`src/rtl/fifo_pkg.sv`:
```
// fifo_pkg: shared FIFO defaults and the pointer-width helper
package fifo_pkg;
  localparam int DEF_WIDTH = 8;
  localparam int DEF_DEPTH = 8;
  function automatic int clog2(input int n);
    int r;
    r = 0;
    for (int v = n - 1; v > 0; v = v >> 1) r++;
    return r;
  endfunction
endpackage

```
`src/rtl/fifo_ram.sv`:
```
// fifo_ram: single write port, asynchronous read port storage with no reset
module fifo_ram #(
  parameter int WIDTH = 8,
  parameter int DEPTH = 8,
  parameter int AW = 3
) (
  input  logic             clk,
  input  logic             we,
  input  logic [AW-1:0]    waddr,
  input  logic [WIDTH-1:0] wdata,
  input  logic [AW-1:0]    raddr,
  output logic [WIDTH-1:0] rdata
);
  logic [WIDTH-1:0] mem [DEPTH];
  always_ff @(posedge clk)
    if (we) mem[waddr] <= wdata;
  assign rdata = mem[raddr];
endmodule

```
`src/rtl/sync_fifo_param.sv`:
```
// sync_fifo_param: parameterised synchronous FIFO with registered or first-word-fall-through read
module sync_fifo_param
  import fifo_pkg::*;
#(
  parameter int WIDTH = DEF_WIDTH,
  parameter int DEPTH = DEF_DEPTH,
  parameter int FWFT = 0,
  parameter int AF_LEVEL = DEPTH - 2,
  parameter int AE_LEVEL = 2,
  localparam int AW = clog2(DEPTH)
) (
  input  logic             clk,
  input  logic             reset,
  input  logic             clear,
  input  logic [WIDTH-1:0] data_in,
  input  logic             put,
  input  logic             get,
  output logic [WIDTH-1:0] data_out,
  output logic [AW:0]      fillcount,
  output logic             empty,
  output logic             full,
  output logic             almost_empty,
  output logic             almost_full,
  output logic             overflow,
  output logic             underflow
);
  localparam logic [AW:0] FULL_N = (AW+1)'(DEPTH);
  localparam logic [AW:0] AF_N = (AW+1)'(AF_LEVEL);
  localparam logic [AW:0] AE_N = (AW+1)'(AE_LEVEL);
  logic [AW-1:0] wp, rp;
  logic [AW:0] count;
  logic [WIDTH-1:0] rdata, dout_q;
  logic wr, rd;
  assign empty = count == '0;
  assign full = count == FULL_N;
  assign almost_full = count >= AF_N;
  assign almost_empty = count <= AE_N;
  assign fillcount = count;
  assign wr = put & ~full & ~clear;
  assign rd = get & ~empty & ~clear;
  fifo_ram #(.WIDTH(WIDTH), .DEPTH(DEPTH), .AW(AW)) u_ram (
    .clk(clk),
    .we(wr),
    .waddr(wp),
    .wdata(data_in),
    .raddr(rp),
    .rdata(rdata)
  );
  always_ff @(posedge clk or posedge reset)
    if (reset) begin
      wp <= '0;
      rp <= '0;
      count <= '0;
      overflow <= 1'b0;
      underflow <= 1'b0;
    end else if (clear) begin
      wp <= '0;
      rp <= '0;
      count <= '0;
      overflow <= 1'b0;
      underflow <= 1'b0;
    end else begin
      wp <= wr ? wp + AW'(1) : wp;
      rp <= rd ? rp + AW'(1) : rp;
      count <= count + {{AW{1'b0}}, wr} - {{AW{1'b0}}, rd};
      overflow <= overflow | (put & full);
      underflow <= underflow | (get & empty);
    end
  // In fall-through mode dout_q remembers the last shown word so an empty FIFO keeps displaying it
  always_ff @(posedge clk or posedge reset)
    if (reset) dout_q <= '0;
    else dout_q <= (FWFT != 0) ? data_out : (rd ? rdata : dout_q);
  assign data_out = (FWFT != 0 && !empty) ? rdata : dout_q;
endmodule

```
`config.mk`:
```
export PLATFORM = asap7
export DESIGN_NAME = sync_fifo_param
export DESIGN_NICKNAME = d
export VERILOG_FILES = /design/src/rtl/fifo_pkg.sv /design/src/rtl/fifo_ram.sv /design/src/rtl/sync_fifo_param.sv
export SDC_FILE = /design/constraint.sdc
export NUM_CORES = 1
export LEC_CHECK = 0
export ABC_AREA = 0
export BUFFER_PORTS_ARGS = -buffer_cell BUFx2_ASAP7_75t_R
export CELL_PAD_IN_SITES_DETAIL_PLACEMENT = 0
export CELL_PAD_IN_SITES_GLOBAL_PLACEMENT = 1
export CORE_MARGIN = 0.5
export CORE_UTILIZATION = 49
export CORNER = TC
export DETAILED_ROUTE_END_ITERATION = 7
export GPL_TIMING_DRIVEN = 0
export PLACE_DENSITY = 0.78
export SKIP_LAST_GASP = 1
export SYNTH_ARGS = -nofsm -noshare
export SYNTH_HDL_FRONTEND = slang
export SYNTH_SLANG_ARGS = --single-unit
```
`constraint.sdc`:
```
# times in ps, capacitances in fF
create_clock -name clk -period 440 [get_ports clk]
set_clock_uncertainty 10 [all_clocks]
set_input_delay 88 -clock clk [delete_from_list [all_inputs] [get_ports clk]]
set_output_delay 88 -clock clk [all_outputs]
set_load 3 [all_outputs]
```
==> summary.md, run 1 <==
| Metric | Value |
|---|---|
| Post-Syn Area | `58.8 um2` |
| Initial Util | `0.499` |
| Seq cells post-synth | `84` |
| Post-synthesis sequential area ratio | `0.447` |
| Count of cells resized by post-cts repair | `0` |
| Dominant cell type by area after synthesis | `DFFHQNx1` |
| HP Class | `input pin to register` |
| Sw power | `217 uW` |
| Syn-to-layout area delta | `11.3%` |
| Initial DRT Pass Iterations | `2` |
| Num rows | `40` |
| Post-DP HPWL | `798 um` |
| DP Worst Slack | `67.2 ps` |
| Die Area | `143 um2` |
| Worst-Skew Late Latency | `64 ps` |
| CP required | `476 ps` |
| Final Non-Filler Cells | `563` |
| Drt total wl | `1.13 mm` |
| VDD IR max | `6.62 mV` |
| Clk slew on worst S/H paths | `24 ps` |
| Sequential Power Share | `0.471` |
| Share of layout cells above drive strength 1 | `0.337` |
| Endpoints failing hold | `0` |
| Fin crit period | `375 ps` |
| Detailed-route via count | `3790` |
| Worst path cell trace | `AND4x2 -> OR3x1 -> BUFx2 -> NOR2x1 -> FAx1 -> XNOR2x2 -> XNOR2x2 -> AND2x2` |
| Largest net degree at the start of global routing | `21` |
| Max-cap violation count | `0` |
| Max Freq | `2660 MHz` |
| Clock Power Share | `0.179` |
| CTS Hold Buffers Added | `0` |
| Placer Congestion | `0.588` |
| Die span in y | `12.0 um` |
| ANT nets after route | `0` |
| Slowest-stage cell, CP | `DFFASRHQNx1` |
| Congestion Overflow GR | `0` |
| Post-synth top area share | `0.318` |
| CP Capture Type | `register` |
| Top FF cell, synth | `DFFHQNx1` |
| Number of global-route vias before repair | `3452` |
| Sw Share | `0.322` |
| Cells after Synth | `421` |
| Root buffer cell | `BUFx4` |
| CP Buf/Inv Count | `1` |
| Reg2reg setup slack | `65 ps` |
| Most common cell after layout, fill and taps aside | `DFFHQNx1` |
| Core ar. | `118 um2` |
| Synthesis Warnings | `1` |
| Synth Area per Inst | `0.140 um2` |
| First-pass GRT wire length | `1.74 mm` |
| Comb pwr share | `0.350` |
| Total setup buffers inserted after CTS | `0` |
| Critical path's largest stage delay | `79 ps` |
| Final nets | `494` |
| Clk buf depth | `2` |
| Via/cell ratio | `6.73` |
| Fraction of registers with async set/reset | `0.238` |
| Top-level I/O count | `31` |
| Sink Count | `84` |
| RSZ-0062 raised after global routing | `false` |
| Post-Place Cells | `549` |
| GRT Total Usage | `0.103` |
| Startpoint Class | `register` |
| TritonCTS Buffers | `9` |
| Pwr dens | `10300 mW/mm2` |
| Chip width | `12.0 um` |
| Cell variety after synth | `32` |
| Tcrit/Tclk final | `0.853` |
| H-tree depth | `3` |
| Total Neg Setup Slack | `0 ps` |
| CP top delay family | `simple AND/OR/NAND/NOR gates` |
| Outcome | `complete, no violations` |
| Drt drc | `0` |
| Final worst slack | `64.7 ps` |
| WP data arrival | `412 ps` |
| Crit Path Class | `register to register` |
| CTS tree | `built` |
| Number of DRC markers in iteration 0 | `52` |
| Wire length per cell | `2.00 um` |
| LEAKAGE | `59.1 nW` |
| Port-buffer cells | `29` |
| Slew HR | `0.444` |
| Commonest non-fill, non-tap cells in the layout | `DFFHQNx1, AO21x1, BUFx2, NOR2x1, NAND2x1` |
| Pint | `457 uW` |
| Final setup fails | `0` |
| Diode count | `0` |
| Worst Path Max Fanout | `10` |
| Synth top area cells | `DFFHQNx1, DFFASRHQNx1, AO21x1, NAND2x1, NOR2x1` |
| Most used cell, CP | `XNOR2x2` |
| Worst-margin pin slew | `178 ps` |
| Slew Limit Fails | `0` |
==> worst register-to-register path, delay by kind of cell, from the launching register on <==
family,cells,stage delay (ps)
buf+inv,1,43
fa+ha+maj,1,30
flops,1,79
simple gates,4,127
xor+xnor,2,70
==> kinds of logic after synthesis <==
family / synth area share
adder cells (fa/ha/maj): 0.00347
AO/OA/AOI/OAI: 0.206
AND/OR/NAND/NOR: 0.244
flip-flops: 0.447
buffers and inverters: 0.0853
other: 0.000744
XOR/XNOR: 0.0136
==> layout make-up <==
class | instances | area [um2]
buffer | 32 | 3.89
clock buffer | 14 | 1.34
fill | 628 | 52.4
inverter | 25 | 1.12
multi-input combinational | 279 | 27.5
sequential | 84 | 26.2
tap | 80 | 2.33
tie | 20 | 0.875
timing repair buffer | 29 | 2.11
==> metrics by stage <==
stage	hold WS (ps)	total power [mW]	area, um2	util
2_1_floorplan	53.3	0.516	59.6	-
3_3_place_gp	54.6	0.561	64.0	0.544
3_5_place_dp	54.4	0.563	64.0	0.544
4_1_cts	32.8	0.678	65.4	0.555
5_1_grt	31.5	0.699	65.4	0.555
6_report	35.0	0.674	65.4	0.555
==> synth_stat cells, types with 10 or more instances <==
cell type     n
AO21x1       56
NOR2x1       42
BUFx2        10
AND4x1       12
DFFASRHQNx1  20
OA21x2       34
NAND2x1      42
INVx1        23
DFFHQNx1     64
AND2x2       31
OR4x1        12
==> path summary, 6_finish.rpt <==
path,from,end,cells after the start
max in group asynchronous,reset,wp[2],2
min in group asynchronous,reset,data_out[3],2
max,fillcount[0],fillcount[2],8
min,clear,rp[1],3
min reg2reg,u_ram.mem[7][0],u_ram.mem[7][0],2
max reg2reg,fillcount[0],fillcount[2],8
==> power by group through the flow <==
stage                     logic [mW]  clock network [mW]  registers [mW]
after global placement         0.235                   0           0.326
after floorplan                0.193                   0           0.323
after CTS                      0.237               0.123           0.318
after global routing           0.247               0.131           0.321
final                          0.236               0.120           0.318
after detailed placement       0.236                   0           0.327
==> metal layers <==
layer,wire [um],up-vias,GRT usage
M1,-,1500,-
M2,483,2089,0.256
M3,540,163,0.196
M4,69,38,0.0187
M5,33,0,0.0348
M6,0,0,0
M7,0,-,0
==> sequential cells by signal, indices dropped and copies added (netlist names) <==
register / cells
u_ram.mem: 64
data_out: 8
fillcount: 4
rp: 3
wp: 3
overflow: 1
underflow: 1
Note: power is estimated with default switching activity, not from simulation.
==> run 2, diff against run 1 <==
--- a/config.mk
+++ b/config.mk
@@ -14,6 +14,7 @@
 export CORNER = TC
 export DETAILED_ROUTE_END_ITERATION = 7
 export GPL_TIMING_DRIVEN = 0
+export MAX_ROUTING_LAYER = M5
 export PLACE_DENSITY = 0.78
 export SKIP_LAST_GASP = 1
 export SYNTH_ARGS = -nofsm -noshare
==> run 2 against run 1 <==
Effect of this change:
- non-clock buffer count unchanged
- final cell count unchanged
- die area unchanged
- clock power about the same
- largest power group unchanged
- highest routed layer unchanged
==> summary.md, run 2 (same netlist as run 1, synthesis figures left out) <==
| Metric | Value |
|---|---|
| WP data arrival | `414 ps` |
| Total Neg Setup Slack | `0 ps` |
| Total setup buffers inserted after CTS | `0` |
| Worst-margin pin slew | `174 ps` |
| Most used cell, CP | `XNOR2x2` |
| Number of DRC markers in iteration 0 | `56` |
| Initial DRT Pass Iterations | `3` |
| Root buffer cell | `BUFx4` |
| Die span in y | `12.0 um` |
| Pint | `457 uW` |
| TritonCTS Buffers | `9` |
| Wire length per cell | `1.99 um` |
| Worst Path Max Fanout | `10` |
| Sink Count | `84` |
| Top-level I/O count | `31` |
| Pwr dens | `10300 mW/mm2` |
| CP Capture Type | `register` |
| Sw power | `217 uW` |
| Max-cap violation count | `0` |
| Chip width | `12.0 um` |
| Clk buf depth | `2` |
| Via/cell ratio | `6.69` |
| Max Freq | `2670 MHz` |
| Worst path cell trace | `AND4x2 -> OR3x1 -> BUFx2 -> NOR2x1 -> FAx1 -> XNOR2x2 -> XNOR2x2 -> AND2x2` |
| Final Util | `0.555` |
| First-pass GRT wire length | `1.74 mm` |
| Outcome | `complete, no violations` |
| Sequential Power Share | `0.471` |
| Count of cells resized by post-cts repair | `0` |
| Diode count | `0` |
| Slew Limit Fails | `0` |
| Syn-to-layout area delta | `11.3%` |
| Endpoints failing hold | `0` |
| Clk slew on worst S/H paths | `25 ps` |
| CTS Hold Buffers Added | `0` |
| Number of global-route vias before repair | `3442` |
| LEAKAGE | `59.1 nW` |
| Largest net degree at the start of global routing | `21` |
| Congestion Overflow GR | `0` |
| Share of layout cells above drive strength 1 | `0.337` |
| VDD IR max | `6.61 mV` |
| Post-route cell area | `65.4 um2` |
| Slew HR | `0.456` |
| Commonest non-fill, non-tap cells in the layout | `DFFHQNx1, AO21x1, BUFx2, NOR2x1, NAND2x1` |
| Startpoint Class | `register` |
| Tcrit/Tclk final | `0.852` |
| Comb pwr share | `0.350` |
| Placer Congestion | `0.610` |
| CTS tree | `built` |
| Fill cell count | `628` |
| GRT Total Usage | `0.134` |
| Area occupied by multi-input gates | `27.5 um2` |
| Largest reg by FF count | `u_ram.mem` |
| Initial Util | `0.499` |
| Placement-stage cell area | `64.0 um2` |
| CP required | `479 ps` |
| Core ar. | `118 um2` |
| ANT nets after route | `0` |
| Drt drc | `0` |
| Fin crit period | `375 ps` |
| HP Class | `input pin to register` |
| H-tree depth | `3` |
| Total power | `674 uW` |
| DP Worst Slack | `67.1 ps` |
| Most common cell after layout, fill and taps aside | `DFFHQNx1` |
| Detailed-route via count | `3769` |
| Final worst slack | `65.1 ps` |
| Num rows | `40` |
| Post-DP HPWL | `798 um` |
| Port-buffer cells | `29` |
| Critical path's largest stage delay | `80 ps` |
| Sw Share | `0.322` |
| Crit Path Class | `register to register` |
| Die Area | `143 um2` |
| Worst-Skew Late Latency | `64 ps` |
| Largest register FFs | `64` |
| Slowest-stage cell, CP | `DFFASRHQNx1` |
| Drt total wl | `1.12 mm` |
| RSZ-0062 raised after global routing | `false` |
| Reg area | `26.2 um2` |
| Final nets | `494` |
| Clock Power Share | `0.179` |
| Final setup fails | `0` |
run 2: cell counts in the layout (fill, tap and decap cells not counted):
Identical to the previous run, type by type.
run 2: power by group through the flow:
stage                     clock, mW  sequential [mW]  combinational [mW]
final                         0.120            0.318               0.236
after global routing          0.131            0.321               0.247
after CTS                     0.123            0.318               0.237
after detailed placement          0            0.327               0.236
after global placement            0            0.326               0.235
after floorplan                   0            0.323               0.193
run 2: per-stage QoR:
stage,hold WS (ps),cells
3_3_place_gp,54.6,549
3_5_place_dp,54.4,549
4_1_cts,32.8,563
5_1_grt,31.5,563
2_1_floorplan,53.3,440
6_report,34.6,563
run 2: per-layer routing:
layer / global-route usage / vias to the layer above / wire [um] / share of wire
M1: - / 1500 / - / -
M2: 0.256 / 2080 / 480 / 0.43
M3: 0.196 / 153 / 539 / 0.48
M4: 0.0184 / 36 / 69 / 0.062
M5: 0.0351 / 0 / 32 / 0.029
M6: - / 0 / 0 / 0
M7: - / - / 0 / 0
run 2: final timing paths:
path	slack (ps)	to	cells after the start	startpoint
worst max register to register	65	fillcount[2]	8	fillcount[2]
min in group asynchronous	53	rp[1]	2	reset
worst max-delay path	65	fillcount[2]	8	fillcount[2]
worst min register to register	55	u_ram.mem[7][0]	2	u_ram.mem[7][0]
worst min-delay path	35	rp[1]	3	clear
max in group asynchronous	333	wp[1]	2	reset
run 2: critical path: cells and delay by family, from the launching register on:
family / cells / cell delay, ps
XOR/XNOR: 2 / 69
adder cells (fa/ha/maj): 1 / 30
buffers and inverters: 1 / 43
flip-flops: 1 / 80
AND/OR/NAND/NOR: 4 / 127
run 2: layout make-up:
class | instances | area share
tie cells | 20 | 0.0134
inverters | 25 | 0.0172
flip-flops and latches | 84 | 0.401
plain buffers | 32 | 0.0595
well taps | 80 | 0.0357
repair buffers | 29 | 0.0323
multi-input cells | 279 | 0.420
clock buffers | 14 | 0.0205
==> run 3, diff against run 2 <==
--- a/config.mk
+++ b/config.mk
@@ -6,7 +6,7 @@
 export NUM_CORES = 1
 export LEC_CHECK = 0
 export ABC_AREA = 0
-export BUFFER_PORTS_ARGS = -buffer_cell BUFx2_ASAP7_75t_R
+export BUFFER_PORTS_ARGS = -buffer_cell BUFx3_ASAP7_75t_R
 export CELL_PAD_IN_SITES_DETAIL_PLACEMENT = 0
 export CELL_PAD_IN_SITES_GLOBAL_PLACEMENT = 1
 export CORE_MARGIN = 0.5
==> run 3 against run 2 <==
Effect of this change:
- global-route usage decreased by 0.054 points
- combinational power increased by 4%
- hold slack got worse by 0.38 ps
- die area unchanged
- worst setup slack got worse by 2.6 ps
- core utilization increased by 0.87 points
- first-iteration DRC count increased by 38%
- critical path depth unchanged
- final cell count increased by 0.36%
- register-to-register slack got worse by 3 ps
- largest cell class unchanged
==> summary.md, run 3 (same netlist as run 1, synthesis figures left out) <==
| Metric | Value |
|---|---|
| Largest register FFs | `64` |
| Final worst slack | `62.5 ps` |
| Hold Crit Endpoint | `rp[1]` |
| R2r startpoint | `fillcount[2]` |
| Reg2reg end | `fillcount[2]` |
| Detailed-route via count | `3765` |
| Pwr dens | `10800 mW/mm2` |
| Share of layout cells above drive strength 1 | `0.340` |
| Placement-stage cell area | `64.5 um2` |
| Worst hold margin | `34.3 ps` |
| Syn-to-layout area delta | `13.0%` |
| Worst Path Max Fanout | `10` |
| Fin crit period | `377 ps` |
| Tcrit/Tclk final | `0.858` |
| Total Neg Setup Slack | `0 ps` |
| Slew Limit Fails | `0` |
| Total setup buffers inserted after CTS | `0` |
| CP Capture Type | `register` |
| Slew HR | `0.464` |
| Post-DP HPWL | `792 um` |
| Core ar. | `118 um2` |
| Largest net degree at the start of global routing | `21` |
| Hold Crit Start | `clear` |
| Final setup fails | `0` |
| Worst-Skew Late Latency | `65 ps` |
| DP Worst Slack | `66.0 ps` |
| VDD IR max | `7.73 mV` |
| CTS tree | `built` |
| Die Area | `143 um2` |
| Root buffer cell | `BUFx4` |
| Reg2reg setup slack | `63 ps` |
| Drt total wl | `1.12 mm` |
| First-pass GRT wire length | `1.73 mm` |
| CTS Hold Buffers Added | `0` |
| LEAKAGE | `61.3 nW` |
| Worst-margin pin slew | `171 ps` |
| Number of global-route vias before repair | `3508` |
| RSZ-0062 raised after global routing | `false` |
| R2R cell count | `8` |
| WP data arrival | `419 ps` |
| Post-Place Cells | `549` |
| Num rows | `40` |
| CP required | `481 ps` |
| Initial DRT Pass Iterations | `4` |
| ANT nets after route | `0` |
| Max Freq | `2650 MHz` |
| Placer Congestion | `0.605` |
| Congestion Overflow GR | `0` |
| Drt drc | `0` |
| Count of cells resized by post-cts repair | `0` |
| Endpoints failing hold | `0` |
| Outcome | `complete, no violations` |
| Die span in y | `12.0 um` |
| Commonest non-fill, non-tap cells in the layout | `DFFHQNx1, AO21x1, NOR2x1, NAND2x1, BUFx3` |
| Fill cell count | `634` |
| Most common cell after layout, fill and taps aside | `DFFHQNx1` |
| Sink Count | `84` |
| HP Class | `input pin to register` |
| Max-cap violation count | `0` |
| TritonCTS Buffers | `9` |
| Port-buffer cells | `29` |
| Chip width | `12.0 um` |
| Wire length per cell | `1.98 um` |
| Via/cell ratio | `6.66` |
| Final Non-Filler Cells | `565` |
| Largest reg by FF count | `u_ram.mem` |
| Total power | `717 uW` |
| Clk slew on worst S/H paths | `25 ps` |
| Clk buf depth | `2` |
| Post-route cell area | `66.4 um2` |
| Initial Util | `0.499` |
| Top-level I/O count | `31` |
| GRT Total Usage | `0.133` |
| Min-Delay Path Depth | `3` |
| Diode count | `0` |
| Final nets | `494` |
| Startpoint Class | `register` |
| Final Util | `0.564` |
| H-tree depth | `3` |
| Number of DRC markers in iteration 0 | `77` |
| Crit Path Class | `register to register` |
run 3: cell count changes in the layout (fill, tap and decap cells not counted), sizes merged:
cell / delta
INV: +2
run 3: worst max-delay path by stage:
stage                     slack, ps           end  depth (start not counted)         start
final                            63  fillcount[2]                          8  fillcount[2]
after detailed placement         66  fillcount[2]                          8  fillcount[2]
after global placement           66  fillcount[2]                          8  fillcount[2]
after global routing             51  fillcount[2]                          8  fillcount[2]
after CTS                        62  fillcount[2]                          8  fillcount[2]
after floorplan                  78  fillcount[2]                          8  fillcount[2]
run 3: layout make-up:
cell class,count,area (um2),area share
Buffer,32,3.89,0.0586
Clock buffer,14,1.78,0.0268
Clock inverter,2,0.160,0.00241
Inverter,25,1.12,0.0169
Multi-Input combinational cell,279,27.5,0.414
Sequential cell,84,26.2,0.395
Tap cell,80,2.33,0.0351
Tie cell,20,0.875,0.0132
Timing Repair Buffer,29,2.54,0.0382
run 3: where the power goes:
group          switching [mW]  internal (mW)  leakage (nW)
Clock                  0.0769         0.0774          2.48
Combinational           0.119          0.126          41.4
Sequential             0.0313          0.286          17.4
run 3: per-layer routing:
layer  share of wire  wire length (um)  global-route usage
M2              0.44               489               0.250
M3              0.48               538               0.198
M4             0.061                68              0.0303
M5             0.020                22              0.0253
M6                 0                 0                   -
M7                 0                 0                   -
run 3: critical path, cell delays in order (launching register included):
cell and delay, ps:
DFFASRHQNx1 80, AND4x2 48, OR3x1 36, BUFx2 44
NOR2x1 26, FAx1 30, XNOR2x2 41, XNOR2x2 28
AND2x2 19
